Note: the PDK is modified. The flow below ran on IHP SG13G2 with a modified .lib file, in which the cells' delays, pin capacitances and power were randomly rescaled. The results are therefore not those of the original IHP SG13G2. The other PDK files (.lef, .gds, wire RC) are unchanged.

===== config.mk =====
export PLATFORM = ihp-sg13g2
export DESIGN_NAME = fetch_unit_flat
export DESIGN_NICKNAME = d
export VERILOG_FILES = /design/src/rtl/fetch_pkg.sv /design/src/rtl/fetch_if.sv /design/src/rtl/fetch_queue.sv /design/src/rtl/fetch_unit.sv /design/src/flat_wrapper.sv
export SDC_FILE = /design/constraint.sdc
export NUM_CORES = 1
export LEC_CHECK = 0
export BUFFER_PORTS_ARGS = -buffer_cell sg13g2_buf_2
export CORE_MARGIN = 20
export CORE_UTILIZATION = 36
export CTS_BUF_LIST = sg13g2_buf_8
export CTS_CLUSTER_DIAMETER = 150
export DETAILED_ROUTE_END_ITERATION = 12
export GPL_TIMING_DRIVEN = 1
export LIB_FILES = /design/modified/sg13g2_stdcell_typ_1p20V_25C.lib
export SLEW_MARGIN = 5
export SYNTH_ARGS = -nofsm -noshare
export SYNTH_HDL_FRONTEND = slang
export SYNTH_SLANG_ARGS = --single-unit
export TNS_END_PERCENT = 10

===== constraint.sdc =====
create_clock -name clk -period 9.05 [get_ports clk]
set_clock_uncertainty 0.2 [all_clocks]
set_input_delay 0.905 -clock clk [delete_from_list [all_inputs] [get_ports clk]]
set_output_delay 0.905 -clock clk [all_outputs]
set_load 0.005 [all_outputs]

===== src/rtl/fetch_pkg.sv =====
// rtl/fetch_pkg.sv - shared types, reset PC and branch/jump target helpers for instruction fetch
package fetch_pkg;

  localparam logic [31:0] RESET_PC_DEFAULT = 32'h0000_0000;

  // STALE means a request is still on the bus but its data belongs to a discarded path
  typedef enum logic {
    FETCH = 1'b0,
    STALE = 1'b1
  } fetch_state_t;

  typedef struct packed {
    logic [31:0] pc;
    logic [31:0] word;
  } fetch_entry_t;

  // Conditional branch: word offset relative to the instruction after the branch
  function automatic logic [31:0] branch_target(input logic [31:0] pc, input logic [15:0] imm);
    logic [31:0] offset;
    offset = {{14{imm[15]}}, imm, 2'b00};
    return pc + 32'd4 + offset;
  endfunction

  // J-type: keep the 256 MB region of the next sequential PC
  function automatic logic [31:0] jump_target(input logic [31:0] pc, input logic [25:0] addr);
    return ((pc + 32'd4) & 32'hF000_0000) | {4'b0000, addr, 2'b00};
  endfunction

endpackage


===== src/rtl/fetch_if.sv =====
// rtl/fetch_if.sv - instruction memory, decoder and redirect signals of the fetch stage
interface fetch_if;

  logic        imem_req;
  logic [31:0] imem_addr;
  logic        imem_ack;
  logic [31:0] imem_rdata;
  logic        stall;
  logic [31:0] instr;
  logic [31:0] instr_pc;
  logic        instr_valid;
  logic        branch_taken;
  logic [15:0] branch_imm;
  logic        jump;
  logic [25:0] jump_addr;
  logic        jr;
  logic [31:0] jr_target;

  // Fetch unit side
  modport master (
    output imem_req, imem_addr, instr, instr_pc, instr_valid,
    input  imem_ack, imem_rdata, stall, branch_taken, branch_imm,
           jump, jump_addr, jr, jr_target
  );

  // Memory and decode/execute side
  modport slave (
    input  imem_req, imem_addr, instr, instr_pc, instr_valid,
    output imem_ack, imem_rdata, stall, branch_taken, branch_imm,
           jump, jump_addr, jr, jr_target
  );

endinterface


===== src/rtl/fetch_queue.sv =====
// rtl/fetch_queue.sv - small in-order instruction queue with flush
module fetch_queue
  import fetch_pkg::*;
#(
  parameter int DEPTH = 2
) (
  input  logic                     clk,
  input  logic                     rst_n,
  input  logic                     i_push,
  input  fetch_entry_t             i_entry,
  input  logic                     i_pop,
  input  logic                     i_flush,
  output logic [$clog2(DEPTH):0]   o_count,
  output fetch_entry_t             o_head
);

  localparam int AW = $clog2(DEPTH);
  localparam int CW = AW + 1;
  localparam logic [AW-1:0] PTR_ONE = AW'(1);
  localparam logic [CW-1:0] CNT_ONE = CW'(1);

  fetch_entry_t  r_mem [DEPTH];
  logic [AW-1:0] r_rd_ptr;
  logic [AW-1:0] r_wr_ptr;
  logic [CW-1:0] r_count;
  logic          w_pop;

  // Never pop an empty queue even if the caller asks
  assign w_pop   = i_pop && (r_count != '0);
  assign o_count = r_count;
  assign o_head  = r_mem[r_rd_ptr];

  // Pointer, count and storage update; flush empties without touching storage
  always_ff @(posedge clk) begin
    if (!rst_n) begin
      r_rd_ptr <= '0;
      r_wr_ptr <= '0;
      r_count  <= '0;
      for (int i = 0; i < DEPTH; i++) r_mem[i] <= '0;
    end else if (i_flush) begin
      r_rd_ptr <= '0;
      r_wr_ptr <= '0;
      r_count  <= '0;
    end else begin
      if (i_push) begin
        r_mem[r_wr_ptr] <= i_entry;
        r_wr_ptr        <= r_wr_ptr + PTR_ONE;
      end
      if (w_pop) r_rd_ptr <= r_rd_ptr + PTR_ONE;
      case ({i_push, w_pop})
        2'b10:   r_count <= r_count + CNT_ONE;
        2'b01:   r_count <= r_count - CNT_ONE;
        default: r_count <= r_count;
      endcase
    end
  end

endmodule


===== src/rtl/fetch_unit.sv =====
// rtl/fetch_unit.sv - fetch PC, imem req/ack handshake, redirect handling and instruction queue
module fetch_unit
  import fetch_pkg::*;
#(
  parameter logic [31:0] RESET_PC    = RESET_PC_DEFAULT,
  parameter int          QUEUE_DEPTH = 2
) (
  input  logic clk,
  input  logic rst_n,
  fetch_if.master bus
);

  localparam int CW = $clog2(QUEUE_DEPTH) + 1;
  localparam logic [CW-1:0] DEPTH_C = CW'(QUEUE_DEPTH);
  localparam logic [CW-1:0] CNT_ONE = CW'(1);

  fetch_state_t  r_state;
  fetch_state_t  w_state_next;
  logic [31:0]   r_fetch_pc;
  logic [31:0]   w_fetch_pc_next;
  logic          r_req;
  logic          w_req_next;
  logic [31:0]   r_addr;
  logic [31:0]   w_addr_next;
  logic [CW-1:0] w_count;
  logic [CW-1:0] w_count_next;
  fetch_entry_t  w_head;
  fetch_entry_t  w_push_entry;
  logic          w_valid;
  logic          w_take;
  logic          w_redirect;
  logic          w_acked;
  logic          w_push;
  logic          w_pending;
  logic [31:0]   w_target;

  assign w_valid    = (w_count != '0);
  assign w_take     = w_valid && !bus.stall;
  assign w_redirect = w_take && (bus.jr || bus.jump || bus.branch_taken);
  assign w_acked    = r_req && bus.imem_ack;
  // A request still waiting for ack after this edge must keep req/addr stable
  assign w_pending  = r_req && !bus.imem_ack;
  // Data acked alongside a redirect, or while STALE, is from the wrong path
  assign w_push     = w_acked && (r_state == FETCH) && !w_redirect;
  assign w_push_entry = '{pc: r_fetch_pc, word: bus.imem_rdata};

  fetch_queue #(.DEPTH(QUEUE_DEPTH)) u_queue (
    .clk     (clk),
    .rst_n   (rst_n),
    .i_push  (w_push),
    .i_entry (w_push_entry),
    .i_pop   (w_take),
    .i_flush (w_redirect),
    .o_count (w_count),
    .o_head  (w_head)
  );

  assign bus.imem_req    = r_req;
  assign bus.imem_addr   = r_addr;
  assign bus.instr       = w_head.word;
  assign bus.instr_pc    = w_head.pc;
  assign bus.instr_valid = w_valid;

  // Redirect target with jr > jump > branch priority
  always_comb begin
    w_target = branch_target(w_head.pc, bus.branch_imm);
    if (bus.jr)
      w_target = bus.jr_target & 32'hFFFF_FFFC;
    else if (bus.jump)
      w_target = jump_target(w_head.pc, bus.jump_addr);
  end

  // Queue occupancy after this edge, used by the issue rule
  always_comb begin
    w_count_next = w_count;
    if (w_redirect)
      w_count_next = '0;
    else begin
      case ({w_push, w_take})
        2'b10:   w_count_next = w_count + CNT_ONE;
        2'b01:   w_count_next = w_count - CNT_ONE;
        default: w_count_next = w_count;
      endcase
    end
  end

  // Next state, fetch PC and request issue
  always_comb begin
    w_state_next    = r_state;
    w_fetch_pc_next = r_fetch_pc;
    w_req_next      = r_req;
    w_addr_next     = r_addr;
    case (r_state)
      FETCH: begin
        if (w_redirect) begin
          w_fetch_pc_next = w_target;
          if (w_pending) w_state_next = STALE;
        end else if (w_push) begin
          w_fetch_pc_next = r_fetch_pc + 32'd4;
        end
      end
      STALE: begin
        if (w_redirect) w_fetch_pc_next = w_target;
        if (w_acked) w_state_next = FETCH;
      end
      default: w_state_next = FETCH;
    endcase
    if (!w_pending) begin
      if ((w_state_next == FETCH) && (w_count_next < DEPTH_C)) begin
        w_req_next  = 1'b1;
        w_addr_next = w_fetch_pc_next;
      end else begin
        w_req_next  = 1'b0;
      end
    end
  end

  // State, PC and bus registers; reset abandons any in-flight request
  always_ff @(posedge clk) begin
    if (!rst_n) begin
      r_state    <= FETCH;
      r_fetch_pc <= RESET_PC;
      r_req      <= 1'b0;
      r_addr     <= RESET_PC;
    end else begin
      r_state    <= w_state_next;
      r_fetch_pc <= w_fetch_pc_next;
      r_req      <= w_req_next;
      r_addr     <= w_addr_next;
    end
  end

endmodule

===== src/flat_wrapper.sv =====
// flat-port wrapper written by rule: the top's interface ports become plain ports
module fetch_unit_flat import fetch_pkg::*;
#(
  parameter logic [31:0] RESET_PC    = RESET_PC_DEFAULT,
  parameter int          QUEUE_DEPTH = 2
)
  (clk, rst_n, bus_imem_req, bus_imem_addr, bus_instr, bus_instr_pc, bus_instr_valid, bus_imem_ack, bus_imem_rdata, bus_stall, bus_branch_taken, bus_branch_imm, bus_jump, bus_jump_addr, bus_jr, bus_jr_target);
  fetch_if bus_i ();
  input  logic clk;
  input  logic rst_n;
  output wire logic [$bits(bus_i.imem_req)-1:0] bus_imem_req;
  output wire logic [$bits(bus_i.imem_addr)-1:0] bus_imem_addr;
  output wire logic [$bits(bus_i.instr)-1:0] bus_instr;
  output wire logic [$bits(bus_i.instr_pc)-1:0] bus_instr_pc;
  output wire logic [$bits(bus_i.instr_valid)-1:0] bus_instr_valid;
  input wire logic [$bits(bus_i.imem_ack)-1:0] bus_imem_ack;
  input wire logic [$bits(bus_i.imem_rdata)-1:0] bus_imem_rdata;
  input wire logic [$bits(bus_i.stall)-1:0] bus_stall;
  input wire logic [$bits(bus_i.branch_taken)-1:0] bus_branch_taken;
  input wire logic [$bits(bus_i.branch_imm)-1:0] bus_branch_imm;
  input wire logic [$bits(bus_i.jump)-1:0] bus_jump;
  input wire logic [$bits(bus_i.jump_addr)-1:0] bus_jump_addr;
  input wire logic [$bits(bus_i.jr)-1:0] bus_jr;
  input wire logic [$bits(bus_i.jr_target)-1:0] bus_jr_target;
  assign bus_imem_req = bus_i.imem_req;
  assign bus_imem_addr = bus_i.imem_addr;
  assign bus_instr = bus_i.instr;
  assign bus_instr_pc = bus_i.instr_pc;
  assign bus_instr_valid = bus_i.instr_valid;
  assign bus_i.imem_ack = bus_imem_ack;
  assign bus_i.imem_rdata = bus_imem_rdata;
  assign bus_i.stall = bus_stall;
  assign bus_i.branch_taken = bus_branch_taken;
  assign bus_i.branch_imm = bus_branch_imm;
  assign bus_i.jump = bus_jump;
  assign bus_i.jump_addr = bus_jump_addr;
  assign bus_i.jr = bus_jr;
  assign bus_i.jr_target = bus_jr_target;
  fetch_unit #(.RESET_PC(RESET_PC), .QUEUE_DEPTH(QUEUE_DEPTH)) u_core (.clk(clk), .rst_n(rst_n), .bus(bus_i));
endmodule

===== ihp-sg13g2_excerpts/config.mk =====
# Excerpt of ihp-sg13g2/config.mk
# A value set with ?= is a default, which the design's own settings replace.
export DONT_USE_CELLS += \
sg13g2_lgcp_1 \
sg13g2_sighold \
sg13g2_slgcp_1 \
sg13g2_dfrbp_2
export IO_PLACER_V ?= Metal2
export IO_PLACER_H ?= Metal3
export MIN_ROUTING_LAYER    ?= Metal2
export MAX_ROUTING_LAYER    ?= Metal5

===== ihp-sg13g2_excerpts/tech.lef =====
# Excerpt of ihp-sg13g2/lef/sg13g2_tech.lef
LAYER Metal2
  TYPE ROUTING ;
  DIRECTION VERTICAL ;
  PITCH 0.48 ;
  WIDTH 0.20 ;
END Metal2
LAYER Metal3
  TYPE ROUTING ;
  DIRECTION HORIZONTAL ;
  PITCH 0.42 ;
  WIDTH 0.20 ;
END Metal3
LAYER Metal4
  TYPE ROUTING ;
  DIRECTION VERTICAL ;
  PITCH 0.48 ;
  WIDTH 0.20 ;
END Metal4
LAYER Metal5
  TYPE ROUTING ;
  DIRECTION HORIZONTAL ;
  PITCH 0.42 ;
  WIDTH 0.20 ;
END Metal5
# Excerpt of ihp-sg13g2/lef/sg13g2_stdcell.lef
SITE CoreSite
  CLASS CORE ;
  SIZE 0.48 BY 3.78 ;
END CoreSite

===== ihp-sg13g2_excerpts/setRC.tcl =====
# Excerpt of ihp-sg13g2/setRC.tcl
# Resistance in kohm and capacitance in pF, per um of wire. Final timing uses extracted values instead.
set_layer_rc -layer Metal2 -resistance 2.53519E-03 -capacitance 1.69121E-04
set_layer_rc -layer Metal3 -resistance 1.54329E-03 -capacitance 1.82832E-04
set_layer_rc -layer Metal4 -resistance 6.31424E-04 -capacitance 1.66454E-04
set_layer_rc -layer Metal5 -resistance 6.84051E-04 -capacitance 8.57431E-05
set_wire_rc -signal -resistance 2.07259E-03 -capacitance 1.73072E-04
set_wire_rc -clock -resistance 2.48603E-03 -capacitance 1.44812E-04

===== ihp-sg13g2_excerpts/modified/cells.lib =====
/* modified .lib (not the original values) */
/* An excerpt, not the whole library; the values are the modified ones that the flow read. It holds,
   for a selection of cell families, the type with the most total area after synthesis. Some cells
   of the worst setup path after layout are included. Delay tables are given for some arcs of that
   path, cut to the rows and columns near its slews and loads. Of an arc's conditions, only those
   that set its delay on the path are kept. Further tables are examples, with their first few index
   points only. Everything else is left out. */
/* /design/modified/sg13g2_stdcell_typ_1p20V_25C.lib (modified) */
library (sg13g2_stdcell_typ_1p20V_25C) {
  delay_model : table_lookup;
  capacitive_load_unit (1,pf);
  leakage_power_unit : "1pW";
  time_unit : "1ns";
  voltage_unit : "1V";
  nom_voltage : 1.2;
  power_lut_template (POWER_7x7ds1) {
    variable_1 : input_transition_time;
    variable_2 : total_output_net_capacitance;
  }
  lu_table_template (TIMING_DELAY_7x7ds1) {
    variable_1 : input_net_transition;
    variable_2 : total_output_net_capacitance;
  }
  power_lut_template (passive_POWER_7x1ds1) {
    variable_1 : input_transition_time;
  }
  cell (sg13g2_a22oi_1) {
    area : 10.8486;
    cell_leakage_power : 347.163;
    pin (Y) {
      direction : "output";
      function : "!((A1*A2)+(B1*B2))";
      timing () {
        related_pin : "B1";
        timing_sense : negative_unate;
        timing_type : combinational;
        when : "(A1 * !A2)";
        cell_rise (TIMING_DELAY_7x7ds1) {
          index_1 ("0.0966, 0.174, 0.3294");
          index_2 ("0.001, 0.0234");
          values ( \
            "0.150661, 0.38739", \
            "0.186539, 0.44657", \
            "0.236328, 0.552314" \
          );
        }
      }
    }
    pin (A1) {
      direction : "input";
      capacitance : 0.00276221;
    }
    pin (A2) {
      direction : "input";
      capacitance : 0.00275516;
    }
    pin (B1) {
      direction : "input";
      capacitance : 0.0027037;
    }
    pin (B2) {
      direction : "input";
      capacitance : 0.0026837;
    }
  }
  cell (sg13g2_and2_1) {
    area : 9.072;
    cell_leakage_power : 345.401;
    pin (X) {
      direction : "output";
      function : "(A*B)";
      timing () {
        related_pin : "A";
        timing_sense : positive_unate;
        timing_type : combinational;
        cell_rise (TIMING_DELAY_7x7ds1) {
          index_1 ("0.0186, 0.0966");
          index_2 ("0.001, 0.0234, 0.039");
          values ( \
            "0.0643086, 0.13103, 0.173421", \
            "0.0955326, 0.163198, 0.205516" \
          );
        }
      }
    }
    pin (A) {
      direction : "input";
      capacitance : 0.00300022;
    }
    pin (B) {
      direction : "input";
      capacitance : 0.00299262;
    }
  }
  cell (sg13g2_buf_1) {
    area : 7.2576;
    cell_leakage_power : 170.991;
    pin (X) {
      direction : "output";
      function : "A";
      timing () {
        related_pin : "A";
        timing_sense : positive_unate;
        timing_type : combinational;
        cell_rise (TIMING_DELAY_7x7ds1) {
          index_1 ("0.0966, 0.174, 0.3294, 0.6408");
          index_2 ("0.0234, 0.039, 0.0648");
          values ( \
            "0.179074, 0.23145, 0.317628", \
            "0.204935, 0.257212, 0.343535", \
            "0.243245, 0.295423, 0.381356", \
            "0.29881, 0.35054, 0.436364" \
          );
        }
      }
    }
    pin (A) {
      direction : "input";
      capacitance : 0.00242183;
    }
  }
  cell (sg13g2_dfrbpq_1) {
    area : 48.9888;
    cell_leakage_power : 1184.4;
    pin (Q) {
      direction : "output";
      function : "IQ";
      timing () {
        related_pin : "CLK";
        timing_sense : non_unate;
        timing_type : rising_edge;
        cell_rise (TIMING_DELAY_7x7ds1) {
          index_1 ("0.0186, 0.0966");
          index_2 ("0.0234, 0.039");
          values ( \
            "0.407663, 0.487364", \
            "0.477852, 0.557767" \
          );
        }
      }
    }
    pin (CLK) {
      direction : "input";
      capacitance : 0.00307434;
      internal_power () {
        rise_power (passive_POWER_7x1ds1) {
          index_1 ("0.0186, 0.0966");
          values ( \
            "0.00751182, 0.00724914" \
          );
        }
      }
    }
    pin (D) {
      direction : "input";
      capacitance : 0.00157578;
    }
    pin (RESET_B) {
      direction : "input";
      capacitance : 0.00564619;
    }
    ff (IQ,IQN) {
      clear : "RESET_B'";
      clocked_on : "CLK";
      next_state : "D";
    }
  }
  cell (sg13g2_inv_1) {
    area : 5.4432;
    cell_leakage_power : 80.0141;
    pin (Y) {
      direction : "output";
      function : "!(A)";
      timing () {
        related_pin : "A";
        timing_sense : negative_unate;
        timing_type : combinational;
        cell_rise (TIMING_DELAY_7x7ds1) {
          index_1 ("0.0186, 0.0966, 0.174");
          index_2 ("0.001, 0.0234");
          values ( \
            "0.0355769, 0.146872", \
            "0.0689118, 0.220366", \
            "0.0855646, 0.278582" \
          );
        }
      }
    }
    pin (A) {
      direction : "input";
      capacitance : 0.00321154;
    }
  }
  cell (sg13g2_mux2_1) {
    area : 18.144;
    cell_leakage_power : 307.924;
    pin (X) {
      direction : "output";
      function : "(!S*A0)+(S*A1)";
      timing () {
        related_pin : "S";
        timing_sense : positive_unate;
        timing_type : combinational;
        when : "(!A0 * A1)";
        cell_fall (TIMING_DELAY_7x7ds1) {
          index_1 ("0.6408, 1.263");
          index_2 ("0.001, 0.0234");
          values ( \
            "0.43855, 0.578565", \
            "0.553402, 0.713891" \
          );
        }
      }
      internal_power () {
        related_pin : "S";
        rise_power (POWER_7x7ds1) {
          index_1 ("0.0186, 0.0966, 0.174");
          index_2 ("0.001, 0.0234");
          values ( \
            "0.00462915, 0.00482326", \
            "0.00458257, 0.00476683", \
            "0.00456666, 0.00471481" \
          );
        }
      }
    }
    pin (A0) {
      direction : "input";
      capacitance : 0.00233566;
    }
    pin (A1) {
      direction : "input";
      capacitance : 0.00242307;
    }
    pin (S) {
      direction : "input";
      capacitance : 0.00424226;
    }
  }
  cell (sg13g2_nand3_1) {
    area : 9.072;
    cell_leakage_power : 108.981;
    pin (Y) {
      direction : "output";
      function : "!(A*B*C)";
      timing () {
        related_pin : "A";
        timing_sense : negative_unate;
        timing_type : combinational;
        cell_fall (TIMING_DELAY_7x7ds1) {
          index_1 ("0.0966, 0.174");
          index_2 ("0.001, 0.0234, 0.039");
          values ( \
            "0.097883, 0.306084, 0.43805", \
            "0.120743, 0.355784, 0.490361" \
          );
        }
      }
    }
    pin (A) {
      direction : "input";
      capacitance : 0.00331174;
    }
    pin (B) {
      direction : "input";
      capacitance : 0.00346091;
    }
    pin (C) {
      direction : "input";
      capacitance : 0.00342605;
    }
  }
  cell (sg13g2_nor2_1) {
    area : 7.2576;
    cell_leakage_power : 211.455;
    pin (Y) {
      direction : "output";
      function : "!(A+B)";
    }
    pin (A) {
      direction : "input";
      capacitance : 0.00361841;
    }
    pin (B) {
      direction : "input";
      capacitance : 0.00347368;
    }
  }
  cell (sg13g2_nor4_1) {
    area : 10.8864;
    pin (Y) {
      direction : "output";
      function : "!(A+B+C+D)";
      timing () {
        related_pin : "D";
        timing_sense : negative_unate;
        timing_type : combinational;
        cell_fall (TIMING_DELAY_7x7ds1) {
          index_1 ("0.174, 0.3294, 0.6408, 1.263");
          index_2 ("0.001, 0.0234, 0.039");
          values ( \
            "0.112009, 0.274677, 0.350159", \
            "0.141302, 0.366153, 0.462569", \
            "0.176835, 0.498756, 0.630978", \
            "0.212145, 0.678587, 0.869356" \
          );
        }
      }
    }
    pin (A) {
      direction : "input";
      capacitance : 0.00355423;
    }
    pin (B) {
      direction : "input";
      capacitance : 0.00357357;
    }
    pin (C) {
      direction : "input";
      capacitance : 0.00353707;
    }
    pin (D) {
      direction : "input";
      capacitance : 0.00337078;
    }
  }
  cell (sg13g2_o21ai_1) {
    area : 9.072;
    cell_leakage_power : 312.801;
    pin (Y) {
      direction : "output";
      function : "!((A1+A2)*B1)";
      timing () {
        related_pin : "B1";
        timing_sense : negative_unate;
        timing_type : combinational;
        when : "(!A1 * A2)";
        cell_fall (TIMING_DELAY_7x7ds1) {
          index_1 ("0.174, 0.3294, 0.6408");
          index_2 ("0.0234, 0.039");
          values ( \
            "0.252296, 0.340759", \
            "0.318397, 0.421989", \
            "0.413736, 0.545445" \
          );
        }
      }
      internal_power () {
        related_pin : "B1";
        rise_power (POWER_7x7ds1) {
          index_1 ("0.0186, 0.0966");
          index_2 ("0.001, 0.0234, 0.039");
          values ( \
            "0.00105295, 0.00137225, 0.00136751", \
            "0.00095759, 0.0012255, 0.00124973" \
          );
        }
      }
    }
    pin (A1) {
      direction : "input";
      capacitance : 0.00293325;
    }
    pin (A2) {
      direction : "input";
      capacitance : 0.00290632;
    }
    pin (B1) {
      direction : "input";
      capacitance : 0.00279238;
    }
  }
  cell (sg13g2_or2_1) {
    area : 9.072;
    cell_leakage_power : 204.513;
    pin (X) {
      direction : "output";
      function : "(A+B)";
      timing () {
        related_pin : "A";
        timing_sense : positive_unate;
        timing_type : combinational;
        cell_rise (TIMING_DELAY_7x7ds1) {
          index_1 ("0.0186, 0.0966");
          index_2 ("0.001, 0.0234, 0.039");
          values ( \
            "0.0789134, 0.171277, 0.232084", \
            "0.130943, 0.224039, 0.28492" \
          );
        }
      }
    }
    pin (A) {
      direction : "input";
      capacitance : 0.00249344;
    }
    pin (B) {
      direction : "input";
      capacitance : 0.00232009;
    }
  }
  cell (sg13g2_tiehi) {
    area : 7.2576;
    cell_leakage_power : 95.8091;
    pin (L_HI) {
      direction : "output";
      function : "1";
    }
  }
  cell (sg13g2_xnor2_1) {
    area : 14.5152;
    cell_leakage_power : 354.476;
    pin (Y) {
      direction : "output";
      function : "!(A^B)";
      timing () {
        related_pin : "A";
        timing_sense : non_unate;
        timing_type : combinational;
        cell_rise (TIMING_DELAY_7x7ds1) {
          index_1 ("0.0186, 0.0966");
          index_2 ("0.001, 0.0234");
          values ( \
            "0.0815942, 0.279622", \
            "0.122907, 0.327875" \
          );
        }
      }
    }
    pin (A) {
      direction : "input";
      capacitance : 0.00505961;
    }
    pin (B) {
      direction : "input";
      capacitance : 0.00457948;
    }
  }
}

The following results are with the modified .lib, not the original.
## Use of the excerpt's cells after synthesis

Instances and area:

| cell | count | area (um2) |
|---|---|---|
| dfrbpq_1 | 199 | 9748.8 |
| o21ai_1 | 147 | 1333.6 |
| mux2_1 | 72 | 1306.4 |
| xnor2_1 | 74 | 1074.1 |
| nand3_1 | 112 | 1016.1 |
| inv_1 | 164 | 892.7 |
| a22oi_1 | 82 | 889.6 |
| buf_1 | 120 | 870.9 |
| nor2_1 | 97 | 704.0 |
| and2_1 | 51 | 462.7 |
| or2_1 | 16 | 145.2 |
| nor4_1 | 7 | 76.2 |
| tiehi | 1 | 7.3 |
| other types (23) | 418 | 4211.2 |
| total | 1560 | 22738.6 |

## Cell delays on the worst setup path of the routed design

Extracted parasitics: loads include the wires, and delays are computed at the effective capacitance, not at the whole load.

| start of the path | value |
|---|---|
| path kind | flip-flop to flip-flop |
| launch clock arrival | 0.3882 ns |

Arcs:

| cell | pins | edge in and out | wire delay to the input (ns) | input transition (ns) | fanout | output load (pF) | arc delay (ns) | output arrival (ns) |
|---|---|---|---|---|---|---|---|---|
| dfrbpq_1 | CLK to Q | rise to rise | 0.0000 | 0.0330 | 6 | 0.0278 | 0.4428 | 0.8310 |
| buf_1 | A to X | rise to rise | 0.0006 | 0.2180 | 6 | 0.0288 | 0.2336 | 1.0652 |
| nand3_1 | A to Y | rise to fall | 0.0001 | 0.1488 | 3 | 0.0119 | 0.2238 | 1.2891 |
| a22oi_1 | A1 to Y | fall to rise | 0.0001 | 0.1896 | 4 | 0.0320 | 0.5186 | 1.8078 |
| nand4_1 | B to Y | rise to fall | 0.0014 | 0.5094 | 8 | 0.0446 | 0.8514 | 2.6606 |
| mux2_1 | S to X | fall to fall | 0.0007 | 0.7592 | 1 | 0.0033 | 0.4751 | 3.1364 |
| a221oi_1 | C1 to Y | fall to rise | 0.0000 | 0.0806 | 4 | 0.0184 | 0.3705 | 3.5069 |
| nor3_1 | B to Y | rise to fall | 0.0002 | 0.5958 | 1 | 0.0042 | 0.2414 | 3.7485 |
| a22oi_1 | B1 to Y | fall to rise | 0.0000 | 0.1926 | 2 | 0.0140 | 0.3476 | 4.0962 |
| o21ai_1 | B1 to Y | rise to fall | 0.0002 | 0.3299 | 8 | 0.0347 | 0.3932 | 4.4896 |
| a221oi_1 | B2 to Y | fall to rise | 0.0010 | 0.3266 | 8 | 0.0457 | 1.0557 | 5.5463 |
| nor2_2 | A to Y | rise to fall | 0.0009 | 1.0680 | 4 | 0.0192 | 0.4235 | 5.9707 |
| a22oi_1 | B2 to Y | fall to rise | 0.0004 | 0.3439 | 2 | 0.0194 | 0.4801 | 6.4512 |
| nor4_1 | D to Y | rise to fall | 0.0004 | 0.4088 | 1 | 0.0049 | 0.1934 | 6.6450 |
| nor3_1 | C to Y | fall to rise | 0.0000 | 0.1525 | 2 | 0.0208 | 0.4883 | 7.1334 |
| a21oi_1 | A2 to Y | rise to fall | 0.0005 | 0.5110 | 1 | 0.0025 | 0.2580 | 7.3918 |

| end of the path | value |
|---|---|
| data arrival time | 7.3918 ns |
| required time | 8.9533 ns |
| slack | 1.5615 ns |

The following results are with the modified .lib, not the original.
==> impl_metrics.tcl <==
set metrics [dict create \
    first_pass_iters 4 \
    cts_tree "built" \
    fmax_ghz 0.1335 \
    clk_pin_slew_worst_paths_ns 0.04 \
    vias 11838 \
    final_cell_mix "208 x buf_2, 199 x dfrbpq_1, 199 x tiehi, 171 x inv_1, 147 x o21ai_1" \
    drc_errors 0 \
    crit_arrival_ns 7.39 \
    synth_top_area_share_pct 42.87 \
    grt_max_degree 17 \
    coreArea_um2 61680 \
    synth_area_um2 22740 \
    path_cells "buf_1, nand3_1, a22oi_1, nand4_1, mux2_1, a221oi_1, nor3_1, a22oi_1, o21ai_1, a221oi_1, nor2_2, a22oi_1, nor4_1, nor3_1, a21oi_1" \
    worstSetupEndpoint "u_core.bus.imem_addr[29]$_SDFFE_PN0P_" \
    crit_type "reg2reg" \
    io_pins 211 \
    ctsLongestPathBuffers 3 \
    n_antenna_cell 0 \
    num_rows 65 \
    worst_slew_pin_slew_ns 1.068 \
    post-route-period-util_pct 82.75 \
    finalSetupTns_ns 0 \
    ctsHoldBuffers 0 \
    crit_top_cell "a22oi_1" \
    die_area_um2 84880 \
    mostFrequentLayoutCell "buf_2" \
    p_switching_uw 393.3 \
    switching_share_pct 25.73 \
    drive_gt1_share_pct 13.25 \
    drv_cap 0 \
    hold_path_class "reg2reg" \
    hpwlAfterDp_mm 46.50 \
    power_density_nw_per_um2 56.51 \
    setup_violations 0 \
    worstPathRequired_ns 8.95 \
    cts_made_buffers 49 \
    worstSkewPairLatency_ns 0.40 \
    portBuffers 208 \
    grt_pass1_vias 12132 \
    min_path_cells 2 \
    ys_ff_latch 199 \
    wl_per_cell_um 28.33 \
    die_x_um 291.3 \
    start_util_pct 36.87 \
    yosysUniqueCellTypes 36 \
    finalWirelength_mm 56.89 \
    cts_sinks 199 \
    grt_pass1_wl_mm 85.10 \
    clock_power_share_pct 34.7 \
    ant_nets 0 \
    timing.rr.end "u_core.bus.imem_addr[29]$_SDFFE_PN0P_" \
    htree_levels 5 \
    synth.avg_cell_area_um2 14.58 \
    crit_fanout 8 \
    p_int_uw 1131 \
    antenna_found_initial 0 \
    cp_slowest_stage_delay_ns 1.06 \
    fin_crit_ns 7.489 \
    p_total_uw 1528 \
    rsz0062_at_grt "false" \
    die_h_um 291.3 \
    synthTopCellsByArea "dfrbpq_1 43%, o21ai_1 5.9%, mux2_1 5.7%, xnor2_1 4.7%, nand3_1 4.5%" \
    start_kind "register" \
    tap_cells 0 \
    cellLeakagePower_uw 3.848 \
    timing.final.hold_violations 0 \
    crit_buf_inv 1 \
    violations "fanout limit" \
    drv_fanout 1 \
    p_seq_share_pct 55.1 \
    drv_slew 0 \
    place.gp.congestion 0.5732 \
    cpMaxStageDelayCell "a221oi_1" \
    yosys_most_used_dff "dfrbpq_1" \
    yosysSeqAreaShare_pct 42.87 \
    ctsRootBufferMaster "buf_8" \
    syn2layout_area_growth_pct 18.91 \
    combPwrFrac_pct 10.2 \
    cts_resized 0 \
    ys_warn_count 1 \
    peakVddDrop_mv 1.118 \
    synth_cells 1560 \
    endpoint_kind "register" \
    fillers 3866 \
    status "finished with violations" \
    postCtsSetupRepairBufs 0 \
    viasPerCell 5.895 \
    r2r_cells 15 \
    cp_top_family "compound AO/OA/AOI/OAI gates" \
    r2r_slack_ns 1.56 \
    track_usage_pct 8.684 \
    yosysTopAreaCell "dfrbpq_1" \
    fin_nets 2116 \
    drt_iter0_drc 699 \
    grt_overflow 0 \
    path_depth 15 \
    maxSlewHeadroom_pct 57.41 \
]
## worst min-delay path by stage
| stage | start | endpoint | slack (ns) |
|---|---|---|---|
| finish | u_core.u_queue.r_mem[1][38]$_SDFFCE_PN0P_ | u_core.u_queue.r_mem[1][38]$_SDFFCE_PN0P_ | 0.32 |
| global route | u_core.u_queue.r_mem[1][22]$_SDFFCE_PN0P_ | u_core.u_queue.r_mem[1][22]$_SDFFCE_PN0P_ | 0.33 |
| CTS | u_core.u_queue.r_mem[1][17]$_SDFFCE_PN0P_ | u_core.u_queue.r_mem[1][17]$_SDFFCE_PN0P_ | 0.32 |
| detailed placement | u_core.u_queue.r_mem[1][59]$_SDFFCE_PN0P_ | u_core.u_queue.r_mem[1][59]$_SDFFCE_PN0P_ | 0.30 |
| global placement | u_core.u_queue.r_mem[1][20]$_SDFFCE_PN0P_ | u_core.u_queue.r_mem[1][20]$_SDFFCE_PN0P_ | 0.29 |
| floorplan | u_core.u_queue.r_mem[1][0]$_SDFFCE_PN0P_ | u_core.u_queue.r_mem[1][0]$_SDFFCE_PN0P_ | 0.28 |
## power groups by stage
stage / combinational, µW / sequential (µW) / clock [µW]
2_1_floorplan: 91.5 / 848 / 0
3_3_place_gp: 151 / 851 / 0
3_5_place_dp: 152 / 851 / 0
4_1_cts: 153 / 842 / 536
5_1_grt: 175 / 843 / 574
6_report: 155 / 842 / 530
## area by class of cell
class / count / area, µm² / area share (%)
clock buffer: 49 / 1156 / 4.274
clock inverter: 7 / 38.10 / 0.1409
inverter: 165 / 899.9 / 3.328
multi-input combinational: 1060 / 10990 / 40.64
sequential: 199 / 9749 / 36.05
tie: 199 / 1444 / 5.341
timing repair buffer: 329 / 2765 / 10.23
## flip-flops by register name, indices dropped and copies added (netlist names), named ones only
| name | cells |
|---|---|
| u_core.r_state | 1 |
| u_core.u_queue.o_count | 2 |
| u_core.r_fetch_pc | 32 |
| u_core.u_queue.r_mem | 128 |
| u_core.u_queue.r_wr_ptr | 1 |
| u_core.bus.imem_addr | 32 |
| u_core.u_queue.r_rd_ptr | 1 |
| u_core.bus.imem_req | 1 |
## routing by layer
| metal | wire length, µm | vias up | GRT usage, % |
|---|---|---|---|
| Metal1 | - | 6152 | - |
| Metal2 | 27190 | 5394 | 19.72 |
| Metal3 | 28020 | 288 | 15.24 |
| Metal4 | 1650 | 4 | 0.1974 |
| Metal5 | 31 | - | 0 |
## synth_stat cells (18+ instances only)
library cell,n
buf_1,120
xnor2_1,74
a21oi_1,67
a22oi_1,82
a221oi_1,27
o21ai_1,147
and2_1,51
and3_1,18
nor3_1,43
nor2_1,97
nand2_1,124
nand2b_1,27
nand3_1,112
dfrbpq_1,199
mux2_1,72
inv_1,164
## worst register-to-register path: cells and delay by family, from the launching register on
| kind | cells | stage delay, ns |
|---|---|---|
| AND/OR/NAND/NOR | 6 | 2.41 |
| flip-flops | 1 | 0.44 |
| AO/OA/AOI/OAI | 7 | 3.43 |
| multiplexers | 1 | 0.48 |
| buffers and inverters | 1 | 0.23 |
## kinds of logic (layout without fill, tap and decap cells)
| group | Yosys count | in the layout | synth area share, % |
|---|---|---|---|
| AND/OR/NAND/NOR | 567 | 567 | 22.26 |
| buffers and inverters | 300 | 550 | 8.777 |
| XOR/XNOR | 82 | 82 | 5.234 |
| AO/OA/AOI/OAI | 339 | 339 | 15.08 |
| flip-flops | 199 | 199 | 42.87 |
| other | 1 | 199 | 0.03192 |
| multiplexers | 72 | 72 | 5.745 |
## metrics by stage
step | area [µm²] | hold WS [ns] | worst slack, ns | util, % | instances
after floorplan | 24180 | 0.2778 | 4.166 | - | 1758
after global placement | 25850 | 0.2935 | 1.980 | 41.91 | 1952
after detailed placement | 25850 | 0.3021 | 1.750 | 41.91 | 1952
after CTS | 27040 | 0.3210 | 1.729 | 43.84 | 2008
after global routing | 27040 | 0.3341 | 0.9709 | 43.84 | 2008
final | 27040 | 0.3184 | 1.561 | 43.84 | 2008
Note: power is estimated with default switching activity, not from simulation.
